**src/rtl/multicycle_ctrl.sv**
```systemverilog
// Multi-cycle control FSM for the RV64 base core: sequences fetch/decode/exec/mem/wb
// for R-type, load, store and branch, with sticky illegal-opcode and memory-timeout flags.
module multicycle_ctrl #(
  parameter int unsigned WAIT_MAX = 15
) (
  input  logic        clk,
  input  logic        rst_n,
  input  logic [31:0] instr,
  input  logic        zero,
  input  logic        imem_ready,
  input  logic        dmem_ready,
  output logic        imem_req,
  output logic        dmem_req,
  output logic        dmem_we,
  output logic        ir_we,
  output logic        pc_we,
  output logic        pc_src,
  output logic        alu_src_b,
  output logic [1:0]  alu_op,
  output logic        reg_we,
  output logic        wb_sel,
  output logic [2:0]  state,
  output logic        illegal,
  output logic        timeout
);

  typedef enum logic [2:0] {
    S_FETCH  = 3'd0,
    S_DECODE = 3'd1,
    S_EXEC   = 3'd2,
    S_MEM    = 3'd3,
    S_WB     = 3'd4,
    S_HALT   = 3'd5
  } state_t;

  typedef enum logic [1:0] {
    C_R      = 2'd0,
    C_LOAD   = 2'd1,
    C_STORE  = 2'd2,
    C_BRANCH = 2'd3
  } class_t;

  localparam logic [6:0] OP_R      = 7'b0110011;
  localparam logic [6:0] OP_LOAD   = 7'b0000011;
  localparam logic [6:0] OP_STORE  = 7'b0100011;
  localparam logic [6:0] OP_BRANCH = 7'b1100011;

  // Index of the last tolerated request cycle; unused when WAIT_MAX is 0.
  localparam logic [7:0] WAIT_LAST = 8'((WAIT_MAX == 0) ? 0 : (WAIT_MAX - 1));
  localparam bit         WAIT_EN   = (WAIT_MAX != 0);

  state_t      cur_state, nxt_state;
  class_t      cls, dec_cls;
  logic        dec_ok;
  logic [7:0]  wait_cnt;
  logic        illegal_q, timeout_q;
  logic        req_state, ready, timeout_evt, taken;
  logic        instr_unused;

  assign instr_unused = ^instr[31:15];

  assign req_state   = (cur_state == S_FETCH) || (cur_state == S_MEM);
  assign ready       = (cur_state == S_FETCH) ? imem_ready : dmem_ready;
  assign timeout_evt = req_state && !ready && WAIT_EN && (wait_cnt == WAIT_LAST);
  assign taken       = instr[12] ? !zero : zero;

  always_comb begin
    dec_cls = C_R;
    dec_ok  = 1'b1;
    case (instr[6:0])
      OP_R:      dec_cls = C_R;
      OP_LOAD:   dec_cls = C_LOAD;
      OP_STORE:  dec_cls = C_STORE;
      OP_BRANCH: begin
        dec_cls = C_BRANCH;
        dec_ok  = (instr[14:13] == 2'b00);
      end
      default:   dec_ok = 1'b0;
    endcase
  end

  always_comb begin
    nxt_state = cur_state;
    imem_req  = 1'b0;
    dmem_req  = 1'b0;
    dmem_we   = 1'b0;
    ir_we     = 1'b0;
    pc_we     = 1'b0;
    pc_src    = 1'b0;
    alu_src_b = 1'b0;
    alu_op    = 2'b00;
    reg_we    = 1'b0;
    wb_sel    = 1'b0;
    case (cur_state)
      S_FETCH: begin
        imem_req = 1'b1;
        if (imem_ready) begin
          ir_we     = 1'b1;
          nxt_state = S_DECODE;
        end else if (timeout_evt) begin
          nxt_state = S_HALT;
        end
      end
      S_DECODE: nxt_state = dec_ok ? S_EXEC : S_HALT;
      S_EXEC: begin
        case (cls)
          C_R: begin
            alu_op    = 2'b10;
            nxt_state = S_WB;
          end
          C_LOAD, C_STORE: begin
            alu_src_b = 1'b1;
            nxt_state = S_MEM;
          end
          default: begin
            alu_op    = 2'b01;
            pc_we     = 1'b1;
            pc_src    = taken;
            nxt_state = S_FETCH;
          end
        endcase
      end
      S_MEM: begin
        dmem_req = 1'b1;
        dmem_we  = (cls == C_STORE);
        if (dmem_ready) begin
          if (cls == C_STORE) begin
            pc_we     = 1'b1;
            nxt_state = S_FETCH;
          end else begin
            nxt_state = S_WB;
          end
        end else if (timeout_evt) begin
          nxt_state = S_HALT;
        end
      end
      S_WB: begin
        reg_we    = (instr[11:7] != 5'd0);
        wb_sel    = (cls == C_LOAD);
        pc_we     = 1'b1;
        nxt_state = S_FETCH;
      end
      default: nxt_state = S_HALT;
    endcase
  end

  // Wait counter restarts on any state change and saturates so a disabled timeout never wraps.
  always_ff @(posedge clk) begin
    if (!rst_n) begin
      cur_state <= S_FETCH;
      cls       <= C_R;
      wait_cnt  <= 8'd0;
      illegal_q <= 1'b0;
      timeout_q <= 1'b0;
    end else begin
      cur_state <= nxt_state;
      if (cur_state == S_DECODE) begin
        cls <= dec_cls;
        if (!dec_ok) illegal_q <= 1'b1;
      end
      if (timeout_evt) timeout_q <= 1'b1;
      if (nxt_state != cur_state)
        wait_cnt <= 8'd0;
      else if (req_state && !ready && (wait_cnt != 8'hFF))
        wait_cnt <= wait_cnt + 8'd1;
    end
  end

  assign state   = cur_state;
  assign illegal = illegal_q;
  assign timeout = timeout_q;

endmodule

```
**config.mk**
```make
export PLATFORM = ihp-sg13g2
export DESIGN_NAME = multicycle_ctrl
export DESIGN_NICKNAME = d
export VERILOG_FILES = /design/src/rtl/multicycle_ctrl.sv
export SDC_FILE = /design/constraint.sdc
export NUM_CORES = 1
export LEC_CHECK = 0
export ABC_AREA = 1
export BUFFER_PORTS_ARGS = -buffer_cell sg13g2_buf_2
export CAP_MARGIN = 10
export CORE_AREA = 18 18 88 91
export DETAILED_ROUTE_END_ITERATION = 8
export DIE_AREA = 0 0 106 109
export PLACE_DENSITY = 0.69
export SLEW_MARGIN = 40
export SYNTH_ARGS = -nofsm -noshare
export SYNTH_HDL_FRONTEND = slang
export SYNTH_SLANG_ARGS = --single-unit
```
**constraint.sdc**
```tcl
create_clock -name clk -period 1.2 [get_ports clk]
set_input_delay 0.24 -clock clk [delete_from_list [all_inputs] [get_ports clk]]
set_output_delay 0.24 -clock clk [all_outputs]
set_load 0.02 [all_outputs]
```
After elaboration in Yosys (flattened, before gate mapping)

Index checks and enable logic that the tools add are counted.

Add/subtract/negate cells: 1
Equal/unequal tests: 13
Mux-type cells: 28
Bitwise operators: 2
Reductions and logical operators: 15

Operators by type and width:

| cell                                                            | count |
|---|---|
| 1-bit two-way mux                                               | 16 |
| 3-bit two-way mux                                               | 5 |
| 3-bit one-hot mux with 5 select lines                           | 1 |
| 7-bit by 6-bit == test with 1-bit output, second input constant | 2 |
| 8-bit by 1-bit adder with 8-bit output, second input constant   | 1 |
| 8-bit by 4-bit == test with 1-bit output, second input constant | 1 |
| 8-bit != test, second input constant                            | 1 |
| 7-bit by 2-bit == test with 1-bit output, second input constant | 1 |
| 7-bit == test, second input constant                            | 1 |
| 3-bit by 2-bit == test with 1-bit output, second input constant | 2 |
| 2-bit one-hot mux with 3 select lines                           | 1 |
| 3-bit one-hot mux with 2 select lines                           | 1 |
| 3-bit OR reduction                                              | 2 |
| 5-bit nonzero test                                              | 1 |
| 2-bit zero test                                                 | 2 |
| 2-bit one-hot mux with 2 select lines                           | 1 |
| 2-bit OR reduction                                              | 2 |
| 3-bit by 1-bit == test with 1-bit output, second input constant | 1 |
| 3-bit == test, second input constant                            | 1 |
| 1-bit logical AND                                               | 3 |
| 3-bit zero test                                                 | 1 |
| 3-bit != test                                                   | 1 |
| 1-bit one-hot mux with 3 select lines                           | 1 |
| 2-bit by 1-bit == test with 1-bit output, second input constant | 1 |
| 7 further kinds                                                 | 9 |

Bits in registers: 15
Input port bits: 37
Output and inout port bits: 16
Word-level logic and storage cells: 64

Longest topological paths before layout

Gate-level depths: netlist of run 1.

Depth after elaboration: 10
Depth in mapped cells: 12
Mapped depth without buffers: 12

Worst setup path after synthesis of run 1

Ideal clock, no wire load.

Path type: register to output
From: reg cur_state[1], in the netlist state[1]
To: out pc_src
Arrival time: 0.997 ns
Path slack: -0.037 ns
Cell stages (with the launch flop): 5
Buffers on the path: 0
Cells stage by stage: dfrbpq_1 > nand3_1 > nor3_1 > inv_1 > nor2_1

Cells in the longest elaborated chain, start to end: 2

RTL lines:

| element                                  | RTL line | text |
|---|---|---|
| start: declaration                       | 52       | `state_t cur_state, nxt_state;` |
| start signal: assignment                 | 156      | `cur_state <= nxt_state;` |
| 3-bit by 2-bit == test with 1-bit output | 94       | `case (cur_state)` |
| 1-bit two-way mux                        | 94       |  |
| end: declaration                         | 17       | `output logic pc_src,` |

No other way between the ends.

Final worst setup path of run 1

From: reg cur_state[2], in the netlist state[2]
To: out pc_src

Same word-level chain as after synthesis.

==> flow_summary.toml, run 1 <==
[power]
intPower_uw = 966.9
p_comb_share_pct = 18.6
p_seq_share_pct = 59.0
power_frac_clock_pct = 22.4
sw_frac_of_total_pct = 21.73
p_sw_uw = 268.4
ir_drop_uv = 5914
leakage_nw = 143.9
p_per_area_mw_per_mm2 = 438.8

[timing]
clock_skew_ns = 0.002962
finalCritPeriodShare_pct = 98.38
setup_violations = 0
max_freq_ghz = 0.8471
drv_fanout = 0
grt_setup_unrepaired = "yes"
slew_headroom_pct = 93.54
maxSlewViolCount = 0
tns_ns = 0
tightestPinTransition_ns = 0.1620
min_period_ns = 1.181
hold_viol_final = 0
hold_slack_ns = 0.2302

[finish]
num-fill-cells = 320
layout.nets = 285
multi_input_area_mm2 = 0.001101
regArea_um2 = 745.7
antenna_cells = 0
drive_above_1_share_pct = 32.39
area_delta_synth_final_pct = 44.24

[min_path]
hold_start = "rst_n"
holdCritPathClass = "in2reg"
holdPathStages = 3
hold_end = "cls[1]"

[logic_synthesis]
yosysTopAreaCellShare_pct = 37.64
ys.flop_type = "dfrbpq_1"
ys.warnings.count = 1
yosys.cell_types.count = 22
synth_top_area_cell = "dfrbpq_1"
synthCells = 155
ys_ff_latch = 15
ys_seq_area_share_pct = 37.64
yosysMostFrequentCell = "nand2_1"
synth_area_leaders = "dfrbpq_1 38%, nand2_1 9.3%, nor2_1 7.8%"
syn_area_per_cell_um2 = 12.60
synthTopCellsByCount = "25 x nand2_1, 21 x nor2_1, 20 x inv_1"
syn-cell-area_mm2 = 0.001952

[critical_path]
reg2reg_slack_ns = 0.04
r2r_cells = 10
arrival_ns = 0.94
crit_start = "state[2]"
cp-end-kind = "output port"
critical_path_class = "reg2out"
cp.required_ns = 0.96
r2r_end = "wait_cnt[6]"
critical_path_peak_fanout = 5
timing.rr.start = "state[2]"
startpoint_type = "flop"

[global_route]
grt_remaining_overflow = 0
grt_pass1_wl_um = 6652
grt_max_degree = 9
grt_usage_pct = 5.130
antenna_found_initial = 0
grt_pass1_vias = 1195

[placement]
globalplace.congestion = 0.5168
port_buffers = 35
dp_hpwl_um = 3183

[die]
row_count = 19
fp.dieW_um = 106
chipHeight_um = 109
fp.dieArea_mm2 = 0.01155
num_tap_cells = 0
pin_count = 53
initial_utilization_pct = 39.06
core_area_mm2 = 0.004999

[drt]
wl_metal4_um = 69
ant_nets = 0
vias_per_cell = 4.769
drt-initial-drc-count = 42
metal2Wirelength_um = 2474
routed-wl-metal3_um = 1520
wl_per_cell_um = 16.45
vias = 1178
first_pass_iters = 4
drc = 0
finalWirelength_um = 4064

[clocking]
cts.path.max_buffers = 2
insertion_delay_ns = 0.18
cts_htree_levels = 2
cts_num_sinks = 15
clkSlewWorstSetupHoldPaths_ns = 0.04
cts_buffers = 5
cts-root-buf = "buf_4"
cts_tree = "done"

[status]
outcome = "finished, final reports clean"

[flow_run]
cap_violations = 0
## power groups by stage
stage / logic (mW) / registers (mW) / clock network, mW
3_5_place_dp: 0.211 / 0.729 / 0
2_1_floorplan: 0.115 / 0.733 / 0
3_3_place_gp: 0.211 / 0.729 / 0
4_1_cts: 0.213 / 0.724 / 0.290
5_1_grt: 0.256 / 0.730 / 0.316
6_report: 0.230 / 0.729 / 0.277
## worst max-delay path, cell delays in order (launching register included)
cell and delay [ns]:
dfrbpq_2 0.22, inv_4 0.04, nand3_1 0.09, buf_2 0.10, nor3_2 0.11, inv_2 0.05, nor2_2 0.05, buf_2 0.10
## metrics by stage
step | power (mW) | area [um^2] | util [%] | worst slack [ns] | std cells
global route | 1.302 | 2816 | 56.33 | -0.07242 | 247
finish | 1.236 | 2816 | 56.33 | 0.01946 | 247
floorplan | 0.8485 | 2061 | - | 0.009367 | 169
CTS | 1.226 | 2660 | 53.21 | 0.01631 | 235
detailed placement | 0.9405 | 2562 | 51.25 | -0.03493 | 227
global placement | 0.9398 | 2562 | 51.25 | -0.01337 | 227
## flip-flops by register name, summed over array words and instances, names as in the netlist
name / count
illegal: 1
state: 3
wait_cnt: 8
cls: 2
timeout: 1
## area by class of cell
| cell class | instances | share of cell area, % |
|---|---|---|
| Timing Repair Buffer | 72 | 22.68 |
| Multi-Input combinational cell | 116 | 39.11 |
| Clock buffer | 5 | 2.577 |
| Inverter | 23 | 5.090 |
| Sequential cell | 15 | 26.48 |
| Tie cell | 15 | 3.866 |
| Clock inverter | 1 | 0.1933 |
## timing repair
item	in CTS	in global routing
setup buffers	2	12
endpoints found under the setup margin	3	12
hold buffers	0	0
pin swaps	0	8
gates resized for setup	3	16
## worst max path at each step
stage / to / cells after the start
final: pc_src / 7
after global routing: pc_src / 7
after CTS: pc_src / 7
after detailed placement: wait_cnt[6] / 10
after global placement: wait_cnt[4] / 10
after floorplan: wait_cnt[0] / 11
## metal layers
| layer | up-vias | GRT usage (%) | part of all wire, % |
|---|---|---|---|
| Metal2 | 489 | 13.13 | 61 |
| Metal3 | 19 | 7.912 | 37 |
| Metal4 | 0 | 0 | 1.7 |
| Metal1 | 670 | - | - |
| Metal5 | - | 0 | 0 |
## cells in the final DEF (no fill, tap or decap), types with 8 or more instances in the layout
master / Yosys / final
nand2_1: 25 / 25
tiehi: 1 / 15
nor2_1: 21 / 17
buf_1: 0 / 32
buf_2: 0 / 37
inv_1: 20 / 18
nor2b_1: 10 / 10
a21oi_1: 10 / 10
nor2_2: 7 / 11
xnor2_1: 8 / 8
nand3_1: 9 / 9
dfrbpq_1: 15 / 9
## cell families (layout without fill, tap and decap cells)
group	after synthesis	in the layout	share of synthesized area, %
buffers and inverters	23	101	7.063
other	1	15	0.3718
DFF	15	15	37.64
xor gates and xnor gates	8	8	5.948
and+or+nand+nor	89	89	39.59
AOI/OAI and AO/OA	19	19	9.385
(Power assumes the default switching activity.)
==> run 2, diff against run 1 <==
Settings changed: CAP_MARGIN 10 to default, CORE_AREA 18 18 88 91 to 20 20 90 93, DIE_AREA 0 0 106 109 to 0 0 110 113, MAX_ROUTING_LAYER from default to Metal4.
==> run 2 against run 1 <==
The run now ends with negative setup slack unresolved. Routed wire length is 17% higher. Hold slack worse by 0.0065 ns. Highest routed layer unchanged. Clock power is 3% higher. First-iteration DRC count is 110% higher. Setup slack worse by 0.021 ns.
==> flow_summary.toml, run 2 (same netlist as run 1, synthesis figures left out) <==
[finish]
multi_input_area_mm2 = 0.001127
area_delta_synth_final_pct = 45.45
drive_above_1_share_pct = 34.94
instances_no_fill = 249
largest_register_ff_count = 8
regMostFlops = "wait_cnt"
final_cell_mix = "37 x buf_1, 35 x buf_2, 18 x nand2_1, 18 x inv_1"
layout_commonest_cell = "buf_1"
regArea_um2 = 749.3
antenna_cells = 0
layout.nets = 287
num-fill-cells = 271

[drt]
metal2Wirelength_um = 2815
wl_per_cell_um = 19.10
drt-initial-drc-count = 89
drc = 0
first_pass_iters = 4
vias_per_cell = 5.060
vias = 1260
routed-wl-metal3_um = 1730
ant_nets = 0
wl_metal4_um = 209
finalWirelength_um = 4755

[clocking]
cts_tree = "done"
cts-root-buf = "buf_4"
cts_htree_levels = 2
cts_buffers = 5
insertion_delay_ns = 0.19
clkSlewWorstSetupHoldPaths_ns = 0.04
cts_hold_buf = 0
cts_num_sinks = 15
cts.path.max_buffers = 2

[power]
leakage_nw = 132.6
fin_total_pwr_mw = 1.262
power_frac_clock_pct = 22.5
p_sw_uw = 289.5
p_per_area_mw_per_mm2 = 444.5
intPower_uw = 972.6
p_seq_share_pct = 57.6
ir_drop_uv = 4428
sw_frac_of_total_pct = 22.94
p_comb_share_pct = 19.9

[critical_path]
arrival_ns = 0.96
path_cells = "inv_4, nand3_1, buf_2, nor3_2, inv_2, nor2_2, buf_8"
critical_path_class = "reg2out"
path_delay_family = "buffers and inverters"
cp-end-kind = "output port"
cpPeakStageDelay_ns = 0.22
cp.required_ns = 0.96
critical_path_peak_fanout = 6
critPathBufInv = 4
cp_slowest_cell = "dfrbpq_2"
startpoint_type = "flop"

[timing]
clock_skew_ns = 0.008201
tightestPinTransition_ns = 0.1665
drv_fanout = 0
finalCritPeriodShare_pct = 100.1
slew_headroom_pct = 93.36
max_freq_ghz = 0.8322
hold_viol_final = 0
min_period_ns = 1.202
grt_setup_unrepaired = "yes"
setup_violations = 1
worst_slack_ns = -0.001628
maxSlewViolCount = 0

[global_route]
grt_pass1_wl_um = 7185
grt_usage_pct = 7.417
grt_max_degree = 9
antenna_found_initial = 0
grt_pass1_vias = 1230
grt_remaining_overflow = 0

[die]
core_area_mm2 = 0.004736
pin_count = 53
fp.dieW_um = 110
row_count = 18
chipHeight_um = 113
initial_utilization_pct = 41.23
fp.dieArea_mm2 = 0.01243
num_tap_cells = 0

[flow_run]
cap_violations = 0

[placement]
port_buffers = 35
placed_cells = 220
dp_hpwl_um = 3495
globalplace.congestion = 0.6986

[status]
violations = "negative setup slack"
outcome = "complete, but fails checks"

[min_path]
holdCritPathClass = "in2reg"
run 2: cell types whose count changed in the layout (fill, tap and decap cells not counted):
cell      previous run  this run
nor3_2               4         3
nand2_1             25        18
nor3_1               2         3
nor2_1              17        15
dfrbpq_1             9         7
dfrbpq_2             6         8
buf_1               32        37
nor2_2              11        13
buf_2               37        35
nand2_2              7        14
buf_8                3         2
run 2: path summary, 6_finish.rpt:
| check | startpoint | to | slack [ns] | depth (start not counted) |
|---|---|---|---|---|
| worst max-delay path | state[0] | pc_src | -0.002 | 7 |
| worst min-delay path | rst_n | cls[0] | 0.22 | 3 |
| worst max register to register | state[0] | wait_cnt[0] | 0.03 | 11 |
| worst min register to register | illegal | illegal | 0.30 | 2 |
run 2: layout make-up:
cell class | count | share of cell area (%)
Clock buffer | 5 | 2.556
Clock inverter | 1 | 0.1917
Sequential cell | 15 | 26.39
Timing Repair Buffer | 74 | 22.30
Multi-Input combinational cell | 116 | 39.68
Inverter | 23 | 5.048
Tie cell | 15 | 3.834
run 2: power groups by stage:
stage,logic (mW),registers (mW),clock network (mW)
2_1_floorplan,0.115,0.733,0
3_3_place_gp,0.194,0.730,0
3_5_place_dp,0.201,0.731,0
4_1_cts,0.207,0.724,0.294
5_1_grt,0.278,0.728,0.316
6_report,0.251,0.727,0.284
run 2: metrics by stage:
step	utilization, %	setup WS [ns]	instance area, um^2	setup TNS (ns)	hold slack (ns)
floorplan	-	0.009367	2061	0	0.3237
global placement	52.68	0.001930	2495	0	0.2945
detailed placement	52.68	-0.03013	2495	-0.1515	0.2888
CTS	54.98	0.0007562	2604	0	0.2168
global route	59.96	-0.1049	2840	-0.9277	0.2227
finish	59.96	-0.001628	2840	-0.001628	0.2237
run 2: repair_timing:
action	CTS	global route
resized for setup	4	22
pin swaps	0	19
setup buffers	3	21
setup endpoints to repair	12	14
run 2: metal layers:
layer	share of wire, %	up-vias	GRT usage (%)
Metal1	-	676	-
Metal2	59	544	14.84
Metal3	36	40	7.414
Metal4	4.4	0	0
Metal5	0	-	-
run 2: worst register-to-register path: cells and delay by family (launching register included):
family        cells  stage delay (ns)
flops             1             0.23
simple gates      9             0.70
buf+inv           2             0.13
==> run 3, diff against run 2 <==
Settings changed: RECOVER_POWER from default to 100.
==> run 3 against run 2 <==
The flow still finishes with violations (negative setup slack). Total power hardly changed. Non-clock buffer count unchanged. Clock skew barely moved. Core utilization down 0.077 points. Via count rose by 0.40%. Clock-buffer cell count did not move. Die area stayed put. Hold slack about the same. First-iteration DRC count is the same. Critical path type unchanged. Highest routed layer unchanged.
==> flow_summary.toml, run 3 (same netlist as run 1, synthesis figures left out) <==
[timing]
min_period_ns = 1.202
slew_headroom_pct = 93.36
maxSlewViolCount = 0
tightestPinTransition_ns = 0.1665
max_freq_ghz = 0.8322
hold_viol_final = 0
setup_violations = 1
drv_fanout = 0
hold_slack_ns = 0.2238
clock_skew_ns = 0.008165
worst_slack_ns = -0.001584
grt_setup_unrepaired = "yes"
finalCritPeriodShare_pct = 100.1

[placement]
port_buffers = 35
placed_cells = 220
globalplace.congestion = 0.6986
dp_hpwl_um = 3495
dpl_worst_slack_ns = -0.03013

[die]
initial_utilization_pct = 41.23
chipHeight_um = 113
num_tap_cells = 0
fp.dieArea_mm2 = 0.01243
core_area_mm2 = 0.004736
pin_count = 53
fp.dieW_um = 110
row_count = 18

[critical_path]
critPathBufInv = 4
critical_path_class = "reg2out"
cp_slowest_cell = "dfrbpq_2"
cpPeakStageDelay_ns = 0.22
path_cells = "inv_4, nand3_1, buf_2, nor3_2, inv_2, nor2_2, buf_8"
arrival_ns = 0.96
timing.rr.start = "state[0]"
r2r_cells = 11
critical_path_peak_fanout = 6
startpoint_type = "flop"
cp-end-kind = "output port"
r2r_end = "wait_cnt[0]"
reg2reg_slack_ns = 0.03
cp.required_ns = 0.96
path_delay_family = "buffers and inverters"

[finish]
regMostFlops = "wait_cnt"
drive_above_1_share_pct = 34.14
area_delta_synth_final_pct = 45.26
final_cell_mix = "39 x buf_1, 33 x buf_2, 18 x nand2_1, 18 x inv_1"
largest_register_ff_count = 8
layout_commonest_cell = "buf_1"
instances_no_fill = 249
antenna_cells = 0
final_core_utilization_pct = 59.89
layout.nets = 287

[clocking]
cts-root-buf = "buf_4"
clkSlewWorstSetupHoldPaths_ns = 0.04
cts_htree_levels = 2
insertion_delay_ns = 0.19
cts_buffers = 5
cts.path.max_buffers = 2
cts_num_sinks = 15
cts_tree = "done"

[global_route]
antenna_found_initial = 0
grt_usage_pct = 7.417
grt_max_degree = 9
grt_pass1_wl_um = 7185
grt_remaining_overflow = 0
grt_pass1_vias = 1230

[drt]
vias_per_cell = 5.080
vias = 1265
drt-initial-drc-count = 89
first_pass_iters = 4
drc = 0
ant_nets = 0
finalWirelength_um = 4761
wl_per_cell_um = 19.12

[min_path]
holdPathStages = 3
hold_end = "cls[0]"
hold_start = "rst_n"
holdCritPathClass = "in2reg"

[status]
outcome = "complete, but fails checks"
violations = "negative setup slack"

[power]
leakage_nw = 132.8
ir_drop_uv = 4684
p_per_area_mw_per_mm2 = 444.7

[flow_run]
cap_violations = 0
run 3: per-layer routing:
metal	GRT usage (%)	routed length, um
Metal5	-	0
Metal4	0	221
Metal3	7.414	1733
Metal2	14.84	2806
run 3: stage by stage:
stage | instance area [um^2] | setup TNS [ns] | power [mW]
after global placement | 2495 | 0 | 0.9244
after detailed placement | 2495 | -0.1515 | 0.9321
after global routing | 2836 | -0.9277 | 1.321
after CTS | 2604 | 0 | 1.225
final | 2836 | -0.001584 | 1.261
after floorplan | 2061 | 0 | 0.8485
run 3: repair_timing:
item	in CTS	in global routing
gates resized for setup	4	22
hold buffers	0	0
setup buffers	3	21
setup endpoints to repair	12	14
pin swaps	0	19
run 3: tightest hold or removal path, cell delays in order:
cell,delay [ns]
buf_2,0.07
o21ai_1,0.04
a21oi_1,0.03
run 3: report_power, final:
part           switching, mW  total, mW  internal (mW)
clock                  0.129      0.284          0.155
combinational          0.143      0.250          0.107
sequential            0.0170      0.727          0.710
run 3: worst max-delay path by stage:
stage	from	cells after the start	endpoint	slack [ns]
2_1_floorplan	state[0]	11	wait_cnt[0]	0.009
3_3_place_gp	instr[3]	10	wait_cnt[1]	0.002
3_5_place_dp	instr[3]	10	wait_cnt[0]	-0.03
4_1_cts	state[0]	7	pc_src	0.0008
5_1_grt	state[1]	9	wait_cnt[7]	-0.10
6_report	state[0]	7	pc_src	-0.002
run 3: area by class of cell:
cell class | count | area (um^2)
Fill cell | 271 | 1900
Multi-Input combinational cell | 116 | 1127
Sequential cell | 15 | 749.3
Timing Repair Buffer | 74 | 629.6
Inverter | 23 | 143.3
Tie cell | 15 | 108.9
Clock buffer | 5 | 72.58
Clock inverter | 1 | 5.443
